File: config.mk
export PLATFORM = asap7
export DESIGN_NAME = des_key_schedule_ctrl
export DESIGN_NICKNAME = d
export VERILOG_FILES = /design/src/rtl/des_pkg.sv /design/src/rtl/des_pc2.sv /design/src/rtl/des_key_schedule_ctrl.sv
export SDC_FILE = /design/constraint.sdc
export NUM_CORES = 1
export LEC_CHECK = 0
export ABC_AREA = 1
export CORE_UTILIZATION = 25
export CORNER = TC
export DETAILED_ROUTE_END_ITERATION = 16
export DONT_BUFFER_PORTS = 1
export PLACE_DENSITY_LB_ADDON = 0.05
export SETUP_SLACK_MARGIN = 5.0
export SLEW_MARGIN = 40
export SYNTH_ARGS = -nofsm -noshare
export SYNTH_HDL_FRONTEND = slang
export SYNTH_SLANG_ARGS = --single-unit
File: constraint.sdc
# times in ps, capacitances in fF
create_clock -name clk -period 508 [get_ports clk]
set_input_delay 50.8 -clock clk [delete_from_list [all_inputs] [get_ports clk]]
set_output_delay 50.8 -clock clk [all_outputs]
set_load 5 [all_outputs]
File: src/rtl/des_pkg.sv
// DES key-schedule tables, FSM state encodings and the C/D rotation helper
// shared by the iterative subkey controller and the PC-2 permutation.
package des_pkg;

   localparam int unsigned DES_ROUNDS = 16;
   localparam int unsigned CD_W       = 56;

   localparam logic [1:0] ST_IDLE = 2'd0;
   localparam logic [1:0] ST_RUN  = 2'd1;
   localparam logic [1:0] ST_DONE = 2'd2;

   localparam int unsigned PC1_TABLE [56] = '{
      57, 49, 41, 33, 25, 17,  9,
       1, 58, 50, 42, 34, 26, 18,
      10,  2, 59, 51, 43, 35, 27,
      19, 11,  3, 60, 52, 44, 36,
      63, 55, 47, 39, 31, 23, 15,
       7, 62, 54, 46, 38, 30, 22,
      14,  6, 61, 53, 45, 37, 29,
      21, 13,  5, 28, 20, 12,  4
   };

   localparam int unsigned PC2_TABLE [48] = '{
      14, 17, 11, 24,  1,  5,
       3, 28, 15,  6, 21, 10,
      23, 19, 12,  4, 26,  8,
      16,  7, 27, 20, 13,  2,
      41, 52, 31, 37, 47, 55,
      30, 40, 51, 45, 33, 48,
      44, 49, 39, 56, 34, 53,
      46, 42, 50, 36, 29, 32
   };

   localparam int unsigned SHIFT_SCHEDULE [16] = '{
      1, 1, 2, 2, 2, 2, 2, 2, 1, 2, 2, 2, 2, 2, 2, 1
   };

   // Rotate C and D halves independently by one or two positions.
   function automatic logic [1:56] rot_cd(input logic [1:56] v, input logic right,
                                          input logic two);
      logic [1:28] c;
      logic [1:28] d;
      c = v[1:28];
      d = v[29:56];
      if (!right) begin
         c = two ? {c[3:28], c[1:2]} : {c[2:28], c[1]};
         d = two ? {d[3:28], d[1:2]} : {d[2:28], d[1]};
      end else begin
         c = two ? {c[27:28], c[1:26]} : {c[28], c[1:27]};
         d = two ? {d[27:28], d[1:26]} : {d[28], d[1:27]};
      end
      return {c, d};
   endfunction

endpackage

File: src/rtl/des_pc2.sv
// Combinational PC-2: selects the 48 subkey bits from the 56-bit C/D state.
module des_pc2
   import des_pkg::*;
(
   input  logic [1:56] cd,
   output logic [1:48] subkey
);

   for (genvar g = 0; g < 48; g++) begin : g_bit
      assign subkey[g+1] = cd[PC2_TABLE[g]];
   end

   // Bits PC-2 discards by construction.
   logic unused_drop;
   assign unused_drop = ^{cd[9], cd[18], cd[22], cd[25], cd[35], cd[38], cd[43], cd[54]};

endmodule

File: src/rtl/des_key_schedule_ctrl.sv
// Iterative DES key schedule: one PC-2 subkey per handshake, forward order for
// encrypt, reverse order for decrypt, followed by a one-cycle done pulse.
module des_key_schedule_ctrl
   import des_pkg::*;
#(
   parameter int unsigned KEY_W    = 64,
   parameter int unsigned SUBKEY_W = 48,
   parameter int unsigned ROUNDS   = 16
) (
   input  logic                clk,
   input  logic                reset_n,
   input  logic                start_valid,
   output logic                start_ready,
   input  logic [1:KEY_W]      key,
   input  logic                decrypt,
   output logic                subkey_valid,
   input  logic                subkey_ready,
   output logic [1:SUBKEY_W]   subkey,
   output logic [3:0]          round_idx,
   input  logic                abort,
   output logic                done
);

   localparam int unsigned RND_W = $clog2(ROUNDS);

   logic [1:0]       state;
   logic [1:0]       state_nxt;
   logic [1:CD_W]    cd;
   logic [1:CD_W]    cd_nxt;
   logic [1:CD_W]    pc1_key;
   logic [RND_W-1:0] round_nxt;
   logic             mode;
   logic             mode_nxt;
   logic             hs;
   logic             two_enc;
   logic             two_dec;

   for (genvar g = 0; g < 56; g++) begin : g_pc1
      assign pc1_key[g+1] = key[PC1_TABLE[g]];
   end

   logic unused_parity;
   assign unused_parity = ^{key[8], key[16], key[24], key[32], key[40], key[48], key[56], key[64]};

   des_pc2 u_pc2 (
      .cd     (cd),
      .subkey (subkey)
   );

   assign hs      = subkey_valid && subkey_ready;
   // Encrypt moves to C(r+2); decrypt walks back from C(16-r) to C(15-r).
   assign two_enc = (SHIFT_SCHEDULE[round_idx + RND_W'(1)] == 2);
   assign two_dec = (SHIFT_SCHEDULE[RND_W'(ROUNDS - 1) - round_idx] == 2);

   // Next-state, datapath and output decode.
   always_comb begin
      state_nxt = state;
      cd_nxt    = cd;
      round_nxt = round_idx;
      mode_nxt  = mode;
      case (state)
         ST_IDLE: begin
            if (start_valid) begin
               mode_nxt  = decrypt;
               cd_nxt    = decrypt ? pc1_key : rot_cd(pc1_key, 1'b0, 1'b0);
               round_nxt = '0;
               state_nxt = ST_RUN;
            end
         end
         ST_RUN: begin
            if (abort) begin
               state_nxt = ST_IDLE;
               round_nxt = '0;
            end else if (hs) begin
               if (round_idx == RND_W'(ROUNDS - 1)) begin
                  state_nxt = ST_DONE;
                  round_nxt = '0;
               end else begin
                  round_nxt = round_idx + RND_W'(1);
                  cd_nxt    = mode ? rot_cd(cd, 1'b1, two_dec) : rot_cd(cd, 1'b0, two_enc);
               end
            end
         end
         ST_DONE: begin
            state_nxt = ST_IDLE;
            round_nxt = '0;
         end
         default: begin
            state_nxt = ST_IDLE;
            round_nxt = '0;
         end
      endcase
   end

   always_ff @(posedge clk) begin
      if (!reset_n) begin
         state        <= ST_IDLE;
         cd           <= '0;
         round_idx    <= '0;
         mode         <= 1'b0;
         start_ready  <= 1'b1;
         subkey_valid <= 1'b0;
         done         <= 1'b0;
      end else begin
         state        <= state_nxt;
         cd           <= cd_nxt;
         round_idx    <= round_nxt;
         mode         <= mode_nxt;
         start_ready  <= (state_nxt == ST_IDLE);
         subkey_valid <= (state_nxt == ST_RUN);
         done         <= (state_nxt == ST_DONE);
      end
   end

endmodule

* Word level (Yosys, flattened, before mapping)
Memories as Yosys holds them, arrays and structs flattened.
Index checks and enable logic that the tools add are counted.
** Cells by class
- $add $sub $neg :: 2
- Multipliers :: 0
- Div/mod/pow operators :: 0
- $lt $le $gt $ge :: 2
- Equal/unequal tests :: 11
- Shift-type cells :: 0
- Multiplexer cells :: 25
- Bitwise gates (word level) :: 2
- Reduce and logical (&&, ||, !) cells :: 7
** Operators with widths (count)
- 2-to-1 mux 56 bit :: 6
- 2-to-1 mux 32 bit :: 4
- 2-to-1 mux 28 bit :: 4
- one-hot mux 56 bit (2 select lines) :: 1
- == test 32 x 2 -> 1 bit (second input constant) :: 2
- 2-to-1 mux 4 bit :: 4
- >= comparator 5 bit (second input constant) :: 2
- inverter 4 -> 5 bit :: 2
- 2-to-1 mux 2 bit :: 4
- != test 2 bit (second input constant) :: 4
- one-hot mux 4 bit (2 select lines) :: 1
- AND reduction 5 bit :: 1
- adder 4 x 1 -> 4 bit (second input constant) :: 1
- == test 2 x 1 -> 1 bit (second input constant) :: 2
- == test 4 bit (second input constant) :: 1
- logical NOT 2 bit :: 2
- one-hot mux 2 bit (2 select lines) :: 1
- AND reduction 2 bit :: 2
- subtractor 4 bit (first input constant) :: 1
- != test 3 bit (second input constant) :: 1
- == test 2 bit (second input constant) :: 1
- nonzero test 2 bit :: 1
- logical AND 1 bit :: 1
** Storage, ports and cells
- Bits in registers :: 66
- Latch bits :: 0
- Bits in writable memories :: 0
- Bits in read-only memories :: 1024
- Output and inout port bits :: 55
- Memories :: 2
** Memories
- (no name shown) :: words 16, bits a word 32, rd ports 1, clocked after Yosys merged registers in 0, wr ports 0, RTL line des_key_schedule_ctrl.sv:53 : assign two_dec = (SHIFT_SCHEDULE[RND_W'(ROUNDS - 1) - round_idx] == 2);
- (no name shown) :: words 16, bits a word 32, rd ports 1, clocked after Yosys merged registers in 0, wr ports 0, RTL line des_key_schedule_ctrl.sv:52 : assign two_enc = (SHIFT_SCHEDULE[round_idx + RND_W'(1)] == 2);

* Longest topological paths before layout
Gate-level depths: netlist of run 1.
- Depth after elaboration :: 12
- Gate-level depth with buffers :: 10

* Hierarchy
Synthesis of run 1 repeated with hierarchy kept, for this count alone.
** Second synthesis, totals
- Cells, all modules :: 864
- Area, all modules :: 100.835 µm²
** By module, submodules not included
- des_key_schedule_ctrl :: times used 1, cells each 816, area an instance 97.336 µm²
- des_pc2 :: times used 1, cells each 48, area an instance 3.499 µm²

* Worst setup path before layout of run 1
No wires, ideal clock.
- Path type :: register -> register
- Start :: register round_idx[3]
- End :: register cd[18] in the netlist's numbering
- Arrival :: 246.2 ps
- Slack :: 240.8 ps
- Stages on the path, launching flop included :: 9
- Period minus slack after synthesis :: 267.2 ps
- Cell sequence :: DFFHQNx1 -> INVx1 -> NAND3x1 -> AOI21x1 -> NOR2x1 -> BUFx6f -> BUFx3 -> OAI21x1 -> AOI21x1
** On the way
- Cells in the longest elaborated chain, start to end :: 12
- Elaborated cells between the ends (all ways) :: 24
- Classes of those cells :: add/sub (2); order compare (2); eq/ne (4); mux (11); bitwise (2); reduce/logical (1); memory (2)
** Ends and longest elaborated chain
- from (decl) :: RTL line des_key_schedule_ctrl.sv:19 : output logic [3:0] round_idx,
- from (signal assigned) :: RTL line des_key_schedule_ctrl.sv:107 : round_idx <= round_nxt;
- adder 4 x 1 -> 4 bit or subtractor 4 bit (tied branches) :: RTL line des_key_schedule_ctrl.sv:52, des_key_schedule_ctrl.sv:53
- inverter 4 -> 5 bit, on equally long branches :: RTL line des_key_schedule_ctrl.sv:52, des_key_schedule_ctrl.sv:53
- memory read (16 x 32 bit), or another cell as far along
- 2-to-1 mux 32 bit, on equally long branches (2 in series) :: RTL line des_key_schedule_ctrl.sv:52, des_key_schedule_ctrl.sv:53
- == test 32 x 2 -> 1 bit, on equally long branches :: RTL line des_key_schedule_ctrl.sv:52, des_key_schedule_ctrl.sv:53
- 2-to-1 mux 28 bit, on equally long branches :: RTL line des_pkg.sv:46, des_pkg.sv:49
- 2-to-1 mux 56 bit :: RTL line des_key_schedule_ctrl.sv:80 : cd_nxt = mode ? rot_cd(cd, 1'b1, two_dec) : rot_cd(cd, 1'b0, two_enc);
- 2-to-1 mux 56 bit :: RTL line des_key_schedule_ctrl.sv:75 : if (round_idx == RND_W'(ROUNDS - 1)) begin
- 2-to-1 mux 56 bit :: RTL line des_key_schedule_ctrl.sv:74 : end else if (hs) begin
- 2-to-1 mux 56 bit :: RTL line des_key_schedule_ctrl.sv:71 : if (abort) begin
- one-hot mux 56 bit (2 select lines) :: RTL line des_key_schedule_ctrl.sv:61 : case (state)
- to (signal assigned) :: RTL line des_key_schedule_ctrl.sv:106 : cd <= cd_nxt;
- to (decl) :: RTL line des_key_schedule_ctrl.sv:28 : logic [1:CD_W] cd;
Parallel ways exist; a longest one is shown, timed or not. The select of a mux whose other input is x is not followed.
A chain may end at the register's enable or synchronous reset.

* Worst setup path after layout of run 1
- Start :: register round_idx[1]
- End :: register cd[14] in the netlist's numbering
Same word-level chain as after synthesis.

==> impl_summary.md, run 1 <==
Status
The flow ran to the end, and the final reports show no timing, DRC or antenna violations.

Route
Dividing the detail-routed wire length by the instance count gives 3.16 µm. The via total after detailed routing is 7,234. The violation count after the first detailed-route iteration is 64. After detailed routing, the M4 layer carries 235 µm of wire. The total routed wirelength is 2920 µm. The detail route stage leaves a number of antenna-violating nets equal to 0. The length of routed wiring on M2 is 1120 µm. Detailed routing placed a total of 1420 µm of wire on M3. The number of iterations in the first detailed-routing pass is 4.

The number of vias per cell after detailed routing is 7.81. For this run, design rule violations remaining after detail routing come to 0.

Synth
The post-synthesis share of cell area spent on full adders, half adders and majority gates is 0. By instance count, the leading cell after synthesis is AOI21x1_ASAP7_75t_R. The simple-gate share of the synthesized area is 0.159. The fraction of registers with async set or reset after synthesis is 0. In the post-synthesis netlist, the biggest area contributors are AOI21x1_ASAP7_75t_R 20%, OAI21x1_ASAP7_75t_R 20%, DFFHQNx1_ASAP7_75t_R 18%. The sequential fraction of the synthesis area is 0.185. The netlist area before placement is 101 µm².

Dividing the synthesized area by the synthesized cell count gives 0.117 µm². For this run, the number of Yosys warnings is 1. The cell type with the highest aggregate area in the netlist is AOI21x1_ASAP7_75t_R.

In this run, synthesis produced a sequential element count of 64. In the synthesized netlist, the cells that appear most often are 174 x AOI21x1_ASAP7_75t_R, 172 x OAI21x1_ASAP7_75t_R, 115 x OA21x2_ASAP7_75t_R. Synthesis instantiated 19 different standard cells from the library. The instance count of the mapped netlist is 864. The fraction of post-synthesis cell area in the top cell type by area is 0.201. The synthesized net count is 934.

The combinational family with the most area after synthesis is compound AO/OA/AOI/OAI gates. Of the total synthesized cell area, the portion taken by XOR and XNOR cells is 0. The most frequently used flop master after synthesis is DFFHQNx1_ASAP7_75t_R.

The share of the synthesized area in compound gates (AO/OA/AOI/OAI) is 0.518.

Worst setup path
STA puts the critical path data arrival time at 433 ps. The worst endpoint required time is 569 ps. The launch point of the worst reg-to-reg path is round_idx[1]. The worst-case reg-to-reg path depth is 9.

By startpoint and endpoint, the worst setup path is classified as reg2reg. Along the worst path, the maximum fanout reaches 29. The worst flop-to-flop path endpoint is cd[14]. The type of origin of the critical path is a register. The internal reg-to-reg setup slack is 137 ps. STA classifies the critical path endpoint as a register.

Floorplanning
The number of placed I/O pins is 125. The initial core utilization is 0.252. The die is 22.1 µm wide. From bottom edge to top edge, the die measures 22.1 µm.

The die covers 488 µm². The number of rows created at floorplan is 74. After floorplanning, the core was sized to cover 400 µm².

Clocking
The number of clock buffers added by TritonCTS is 9. The clock net sink count is 64. After clock tree synthesis, the clock-pin slew on the worst setup and hold paths is 24 ps. The TritonCTS clock tree is done. The clock latency at the later pin of the worst-skew pair is 68 ps.

The cell sitting at the root of the clock tree is a BUFx4_ASAP7_75t_R. The longest clock path from root to sink contains 2 buffers. CTS built an H-tree with a depth of 3.

Finish
The share of cells above drive strength 1 is 0.217. The number of nets in the finished design is 843. The final core utilization is 0.254.

Counting the fill cells in the layout gives 1,815. The antenna diode count is 0. The layout overhead on the synthesized area is 0.578%.

Worst hold path
In this run the worst hold path is classified as in2reg. The number of cells on the worst hold path is 3. The endpoint of the worst hold path is cd[27]. In this run the most critical hold path is launched from key[44].

STA
Summed over all failing endpoints, the final setup total negative slack is 0 ps. The minimum clock period is 371 ps. In the finished design, the share of the clock period the worst path needs comes to 0.731. The worst-case hold slack is 8.67 ps. Measured against its own limit, the worst slew margin works out to 0.457.

At the pin with the least slew margin, the transition time is 174 ps. Setup repair after global routing left no endpoint under its margin. Setup slack on the critical path of the routed design comes to 137 ps. The maximum clock frequency is 2.69 GHz. The worst clock skew is 4.61 ps. The final number of hold-violating endpoints is 0.

The number of pins with negative max-slew slack in the final report is 0. Setup violations remaining at the end of the flow were counted as 0.

Pwr
The cell leakage power is 0.0819 µW. The power per cell area is 5440 nW/µm². Across the VDD grid, the largest voltage drop is 0.000882 V.

The power consumption is 552 µW.

Placement
The detailed placement HPWL is 1900 µm. The final estimated routing congestion in global placement is 0.523. The placement-stage worst setup slack is 175 ps. The number of buffers added on ports is 0.

Global routing
For this run the aggregate overflow at the end of global routing stands at 0. Entering global routing, the biggest net connects 59 pins. The via count of the first global-routing pass is 6,997. The first-pass GRT wire length is 4290 µm. The overall global routing resource usage is 0.0737.

Job
The max-cap violation count is 0.
[flip-flops by register name, indices dropped and copies added (netlist names)]
register	cells
cd	56
mode	1
round_idx	4
start_ready	1
done	1
subkey_valid	1
[worst max-delay path: stages (launching register included)]
cell                  delay [ps]
DFFHQNx1_ASAP7_75t_R          80
NAND2x1_ASAP7_75t_R           32
NAND2x1_ASAP7_75t_R           14
BUFx6f_ASAP7_75t_R            19
BUFx24_ASAP7_75t_R            28
BUFx24_ASAP7_75t_R            50
NAND3x1_ASAP7_75t_R           44
AOI21x1_ASAP7_75t_R           16
OAI21x1_ASAP7_75t_R           18
AOI21x1_ASAP7_75t_R           11
[power breakdown]
| group | leakage, µW | total [µW] | internal (µW) | switching (µW) |
|---|---|---|---|---|
| registers | 0.0146 | 176 | 172 | 4.88 |
| logic | 0.0656 | 268 | 89.6 | 178 |
| clock network | 0.00169 | 108 | 48.5 | 59.3 |
| total | 0.0819 | 552 | 310 | 243 |
[per-layer routing]
layer	share of wire	vias up	global-route usage
M6	0	0	0
M5	0.048	0	0.0270
M1	-	2738	-
M3	0.49	388	0.150
M4	0.080	97	0.0280
M2	0.38	4011	0.153
M7	0	-	0
[metrics by stage]
stage	cells	area, µm²
after global routing	926	101
final	926	101
after floorplan	864	101
after global placement	894	96.1
after detailed placement	894	96.2
after CTS	919	98.4
[worst max-delay path by stage]
stage	startpoint	endpoint	slack (ps)	depth (start not counted)
after global placement	round_idx[3]	cd[23]	177	8
after detailed placement	round_idx[0]	cd[14]	175	8
after CTS	round_idx[0]	cd[14]	176	8
after global routing	round_idx[1]	cd[15]	133	9
after floorplan	round_idx[3]	cd[18]	241	8
final	round_idx[1]	cd[14]	137	9
[logic make-up (layout without fill, tap and decap cells)]
family,after synthesis,in the layout
AO/OA/AOI/OAI,463,463
buffers and inverters,203,117
flip-flops,64,64
AND/OR/NAND/NOR,134,134
[final cells by class]
cell class,instances,area [µm²],share of cell area
multi-input cells,597,68.3,0.673
flip-flops and latches,64,18.7,0.184
repair buffers,27,5.31,0.0523
well taps,148,4.32,0.0425
inverters,74,3.37,0.0332
clock buffers,16,1.52,0.0149
[cells in the final DEF (no fill, tap or decap), drive strengths merged]
| cell type | count |
|---|---|
| AO21 | 2 |
| NOR2 | 62 |
| AND3 | 2 |
| BUF | 43 |
| NAND2 | 7 |
| AOI21 | 174 |
| OR3 | 3 |
| OAI21 | 172 |
| AND5 | 1 |
| DFFHQN | 64 |
| INV | 74 |
| AND2 | 2 |
| OA21 | 115 |
| NAND3 | 57 |
[timing repair]
| item | in CTS | in global routing |
|---|---|---|
| endpoints found under the hold margin | 55 | 0 |
| setup buffers | 0 | 0 |
| hold buffers | 9 | 0 |
Note: power is estimated with default switching activity, not from simulation.
==> run 2: changes to the inputs <==
Clock period 508 ps to 310 ps, I/O delays scaled along.
==> run 2 against run 1 <==
Compared with the run above: wire length about the same; sequential share of layout area decreased by 1.2 points; via count increased by 5.1%; worst setup slack got worse by 120 ps; critical endpoint is now cd[37]; largest cell class unchanged.
==> impl_summary.md, run 2 (synthesized netlist as in run 1, its figures left out) <==
Placement
Once detailed placement completed, the half-perimeter wirelength came to 2110 µm. Routability-driven placement finished with a final weighted congestion of 0.530. The count of buffers added on input and output ports is 0.

Finish
The number of fillers in the final layout is 1,901. The register with the most flip-flops in the layout has 56 of them. The library cells used most frequently in the layout, excluding fill and tap cells, are 174 x AOI21x1_ASAP7_75t_R, 172 x OAI21x1_ASAP7_75t_R, 115 x OA21x2_ASAP7_75t_R. More flip-flops sit in one register than any other, and that register is cd. The layout overhead on the synthesized area is 7.70%. After the last flow step, the layout net total stands at 946.

The antenna diode count is 0. The largest registers in the layout are cd: 56 flops, round_idx: 4 flops. In the final layout, the share of cells above drive strength 1 is 0.312. The most common cell after layout, fill and taps aside is AOI21x1_ASAP7_75t_R.

Route
In the routed design, unresolved DRC markers number 0. The via total after detailed routing is 7,604. Dividing the detail-routed wire length by the instance count gives 2.84 µm. The length of routed M4 wiring is 201 µm. For this block, wires on M2 add up to 1120 µm. After the first detailed-routing iteration, the DRC count stood at 63. After detailed routing, the M3 layer carries 1510 µm of wire. Dividing the detail-routed via count by the number of cells gives 7.39. The first TritonRoute pass finished after 4 iterations. The number of nets with antenna violations after routing is 0. Summed over all layers, the routed wires come to 2930 µm.

Job
The max-cap violation count is 0.

Worst hold path
The startpoint of the tightest hold check path is key[55]. The worst hold path terminates at cd[29]. The number of cells on the worst hold path is 4. The type of the most critical hold path is in2reg.

Clocking
The TritonCTS clock tree is done. Clock-pin slew was measured on the worst setup and hold paths at 23 ps. The worst-case clock buffer depth is 2.

The H-tree generated during clock tree synthesis spans 3 levels. The clock latency at the later pin of the worst-skew pair is 67 ps. Counting every sink on the clock net gives 64. Buffers inserted during clock tree synthesis total 9. The cell chosen for the clock root is BUFx4_ASAP7_75t_R.

Worst setup path
In this run the register-to-register setup slack is 13 ps. The kind of end point of the critical path is a register. The maximum fanout count along the critical path is 57. The type of origin of the critical path is a register. The arrival time reported for the critical path endpoint is 352 ps. The setup path with the least slack is of type reg2reg. The family with the most delay on the worst path is buffers and inverters. The critical path goes through INVx3, NOR2x2, INVx3, BUFx16f, OA21x2, OA21x2, BUFx2, NOR2x1, AOI21x1. The worst endpoint required time is 365 ps.

The sum of buffers and inverters on the critical path is 4. The maximum single-stage delay on the critical path is 63 ps. The endpoint identified for the worst register-to-register timing path is cd[37]. Among all stages on the critical path, the largest delay is contributed by DFFHQNx1_ASAP7_75t_R. The startpoint identified for the worst register-to-register timing path is done. Counting cells, the worst reg-to-reg path comes to 9.

STA
The maximum clock frequency is 3.37 GHz. The final-report setup violation count is 0. The ratio of final minimum period to clock period is 0.958. Measured against its own limit, the worst slew margin works out to 0.399. The final number of hold-violating endpoints came to 0.

The worst clock skew is 3.87 ps. Summed over all failing endpoints, the final setup total negative slack is 0 ps. The number of pins with negative max-slew slack in the final report is 0. Setup repair after global routing could not meet its margin everywhere. The routed design could run at a clock period as short as 297 ps.

The slew at the pin with the worst max-slew slack is 192 ps.

Global routing
The maximum number of pins on one net before global-route repair is 60. The via count of the first global-routing pass is 7,255. The overall global routing resource usage is 0.0736. The first global-routing pass estimated 4340 µm of wire. For this run the aggregate overflow at the end of global routing stands at 0.

Status
The flow ran to the end, and the final reports show no timing, DRC or antenna violations.

Floorplanning
The initial core utilization is 0.252. The number of placed I/O pins is 125. The core region is 400 µm².

The floorplan has 74 rows. The die covers 488 µm². The die is 22.1 µm wide. The floorplan die height is 22.1 µm.

Pwr
The sequential cell fraction of total power is 0.312. The portion of total power attributed to combinational logic is 0.503. Cell internal power was estimated by the tool at 522 µW. The switching share of power is 0.436. Total power for the finished layout comes to 925 µW.

Across the VDD grid, the largest voltage drop is 0.00182 V. Of the total power, the clock network draws 0.185. The analysis attributes to cell leakage a power of 0.0888 µW. For this design the total switching power over the nets is 403 µW. The power per cell area is 8510 nW/µm².
==> run 2: cell types whose count changed in the layout (fill, tap and decap cells not counted) <==
| cell | previous run | this run |
|---|---|---|
| DFFHQNx2_ASAP7_75t_R | 0 | 2 |
| DFFHQNx1_ASAP7_75t_R | 63 | 61 |
| BUFx2_ASAP7_75t_R | 13 | 91 |
| BUFx6f_ASAP7_75t_R | 9 | 22 |
| BUFx4f_ASAP7_75t_R | 2 | 1 |
| BUFx24_ASAP7_75t_R | 7 | 2 |
| NOR2x2_ASAP7_75t_R | 2 | 3 |
| NOR2x1_ASAP7_75t_R | 60 | 59 |
| BUFx3_ASAP7_75t_R | 2 | 19 |
| INVx3_ASAP7_75t_R | 3 | 4 |
| INVx2_ASAP7_75t_R | 3 | 2 |
| BUFx16f_ASAP7_75t_R | 0 | 1 |
==> run 2: power by group through the flow <==
stage	Clock (µW)	Sequential, µW	Combinational, µW
floorplan	0	298	421
global placement	0	299	433
detailed placement	0	299	435
CTS	181	289	463
global route	189	290	490
finish	171	289	465
==> run 2: layout make-up <==
type / count / area [µm²] / share of cell area
Sequential cell: 64 / 18.7 / 0.172
Clock buffer: 16 / 1.47 / 0.0135
Multi-Input combinational cell: 597 / 68.4 / 0.629
Inverter: 74 / 3.38 / 0.0311
Timing Repair Buffer: 130 / 12.4 / 0.114
Tap cell: 148 / 4.32 / 0.0397
==> run 2: per-layer routing <==
| layer | share of wire | GRT usage |
|---|---|---|
| M7 | 0 | 0 |
| M5 | 0.032 | 0.0173 |
| M4 | 0.069 | 0.0277 |
| M3 | 0.52 | 0.159 |
| M2 | 0.38 | 0.152 |
| M6 | 0 | 0 |
==> run 2: worst max-delay path by stage <==
| stage | cells after the start | start | to |
|---|---|---|---|
| after floorplan | 8 | round_idx[3] | cd[18] |
| final | 9 | done | cd[37] |
| after detailed placement | 9 | done | cd[25] |
| after global placement | 8 | round_idx[1] | cd[25] |
| after CTS | 8 | round_idx[1] | cd[25] |
| after global routing | 9 | done | cd[37] |
==> run 2: metrics by stage <==
stage / std cells / hold slack [ps] / utilization / worst slack [ps] / area [µm²]
finish: 1029 / 5.67 / 0.272 / 13.0 / 109
global route: 1029 / 0.0165 / 0.272 / 1.58 / 109
CTS: 1009 / 0.0225 / 0.266 / 5.77 / 107
detailed placement: 922 / 42.5 / 0.249 / 10.6 / 99.8
global placement: 922 / 41.6 / 0.249 / 11.5 / 99.8
floorplan: 864 / 40.6 / - / 42.8 / 101
==> run 2: repair_timing <==
item	in CTS	in global routing
setup endpoints to repair	0	45
endpoints found under the hold margin	63	14
hold buffers	71	15
setup buffers	0	4
==> run 2: worst min-delay path, stage by stage <==
cell and delay, ps:
OA21x2_ASAP7_75t_R 20, OA21x2_ASAP7_75t_R 16, NOR2x1_ASAP7_75t_R 11, AOI21x1_ASAP7_75t_R 10
==> run 3: changes to the inputs <==
Clock period 310 ps to 330 ps, I/O delays scaled along.
==> run 3 against run 2 <==
Compared with the run above: clock power shrank 5%; non-clock buffer count fell by 29; clock skew shrank 0.28 ps; combinational power is 8.2% lower; fmax down 5.8%; sequential share of layout area grew 0.42 points; critical path depth unchanged; die area unchanged; critical path type unchanged; largest cell class unchanged.
==> impl_summary.md, run 3 (synthesized netlist as in run 1, its figures left out) <==
Finish
For this run, the post-layout net count is 917. The largest registers in the layout are cd: 56 flops, round_idx: 4 flops. The antenna diode count is 0. The library cell used most frequently in the layout, excluding fill and tap cells, is AOI21x1_ASAP7_75t_R.

The register bank with the most flops is cd. The number of flip-flops in the largest register is 56. In the final layout, the multi-input gates occupy 68.3 µm². Counting the fill cells in the layout gives 1,854. Leaving out fill and tap cells, the most frequent cells in the layout are 174 x AOI21x1_ASAP7_75t_R, 172 x OAI21x1_ASAP7_75t_R, 115 x OA21x2_ASAP7_75t_R. The layout overhead on the synthesized area is 5.00%. In the final layout, the share of cells above drive strength 1 is 0.284. The register area is 18.7 µm².

Worst setup path
For this run, the slowest stage of the critical path takes 77 ps. The type of origin of the critical path is a register. Data arrives at the worst endpoint at 371 ps.

The kind of end point of the critical path is a register. The family with the most delay on the worst path is compound AO/OA/AOI/OAI gates. Among all stages on the critical path, the largest delay is contributed by DFFHQNx1_ASAP7_75t_R.

Walking the worst path, the cells encountered are NAND2x1, INVx1, NOR2x1, BUFx6f, OAI21x1, AOI21x1, OAI21x1, AOI21x1, BUFx2. The critical path contains buffers and inverters numbering 3 combined. The worst endpoint required time is 386 ps.

The worst setup path is of the reg2reg kind. The maximum fanout count along the critical path is 31.

Route
Summed over all layers, the routed wires come to 2920 µm. After detailed routing, the average wire length per cell comes to 2.92 µm. The count of nets left with antenna violations once routing finished came out at 0.

The first detailed-routing pass ran for 2 iterations. Summing over every cut layer, the via total after detailed routing is 7,566. The number of vias per cell after detailed routing is 7.57.

The violation count after the first detailed-route iteration is 41. After detailed routing, the number of remaining DRC violations is 0.

Clocking
The CTS buffer count is 9. The cell chosen for the clock root is BUFx4_ASAP7_75t_R. After clock tree synthesis, the clock-pin slew on the worst setup and hold paths is 23 ps. The TritonCTS clock tree is done. The clock tree synthesis step divided the H-tree into 3 levels. In this run the deepest clock path goes through 2 buffers. The later pin in the worst-skew pair is clocked with a latency of 67 ps. The clock net sink count is 64.

Pwr
The power consumption is 861 µW. For this design the static power due to leakage is 0.0846 µW. The worst-case vdd ir drop is 0.00155 V.

The power per cell area is 8130 nW/µm².

STA
Setup violations remaining at the end of the flow were counted as 0. The number of pins with negative max-slew slack in the final report is 0. The setup slack after layout is 14.8 ps. The maximum clock frequency is 3.17 GHz. Setup repair after global routing left no endpoint under its margin. The final number of hold-violating endpoints was 0. At the pin with the least slew margin, the transition time is 179 ps. The final total negative setup slack is 0 ps. Between clock sinks in the finished design, the worst skew comes to 3.59 ps. The ratio of final minimum period to clock period is 0.955.

The remaining max-slew budget at the tightest pin is 0.439. After layout, the minimum clock period comes to 315 ps.

Floorplanning
The initial core utilization is 0.252. The floorplan step defined a die boundary enclosing 488 µm². The floorplan die height is 22.1 µm. The area of the core is 400 µm². The die width is 22.1 µm. The number of placed I/O pins is 125. The number of rows created at floorplan is 74.

Worst hold path
The min-delay analysis places its worst path in the category in2reg.

Global routing
The via count of the first global-routing pass is 7,366. In the global route stage, overall resource usage came out at 0.0735. The first-pass GRT wire length is 4320 µm.

After global routing the overflow that remains totals 0. Entering global routing, the biggest net connects 61 pins.

Job
The max-cap violation count is 0.

Placement
Input and output buffers added on the ports amount to 0. The detailed placement HPWL is 2080 µm. The congestion estimate from routability-driven global placement came to 0.536.

The placement-stage worst setup slack is 21.9 ps.

Status
The flow ran to the end, and the final reports show no timing, DRC or antenna violations.
==> run 3: worst register-to-register path, stage by stage, from the launching register on <==
cell	delay [ps]
DFFHQNx1_ASAP7_75t_R	77
NAND2x1_ASAP7_75t_R	31
INVx1_ASAP7_75t_R	14
NOR2x1_ASAP7_75t_R	19
BUFx6f_ASAP7_75t_R	31
OAI21x1_ASAP7_75t_R	65
AOI21x1_ASAP7_75t_R	19
OAI21x1_ASAP7_75t_R	16
AOI21x1_ASAP7_75t_R	14
BUFx2_ASAP7_75t_R	20
==> run 3: where the power goes <==
part / switching [µW] / internal, µW / total [µW]
Sequential: 7.23 / 264 / 271
Combinational: 279 / 148 / 427
Clock: 90.6 / 71.8 / 162
Total: 377 / 484 / 861
==> run 3: layout make-up <==
type | count | share of cell area
Sequential cell | 64 | 0.176
Multi-Input combinational cell | 597 | 0.645
Clock buffer | 15 | 0.0136
Timing Repair Buffer | 101 | 0.0930
Tap cell | 148 | 0.0407
Inverter | 74 | 0.0316
==> run 3: final timing paths <==
path	from	endpoint	slack [ps]	cells after the start
max reg2reg	round_idx[1]	cd[39]	15	9
min reg2reg	round_idx[2]	round_idx[2]	72	1
max	round_idx[1]	cd[39]	15	9
min	key[26]	cd[12]	7	4
==> run 3: metrics by stage <==
stage,hold slack (ps),cells,utilization,area (µm²)
detailed placement,43.4,917,0.247,98.8
global route,0.138,999,0.265,106
finish,7.39,999,0.265,106
floorplan,42.6,864,-,101
CTS,0.921,997,0.263,105
global placement,43.7,917,0.247,98.8
==> run 3: routing by layer <==
layer	wire (µm)	track usage	part of all wire
M7	0	0	0
M6	0	0	0
M5	117	0.0227	0.040
M2	1140	0.154	0.39
M3	1460	0.154	0.50
M4	207	0.0259	0.071
==> run 3: timing repair <==
action / in CTS / in global routing
hold endpoints to repair: 63 / 0
setup buffers: 0 / 0
hold buffers: 65 / 0
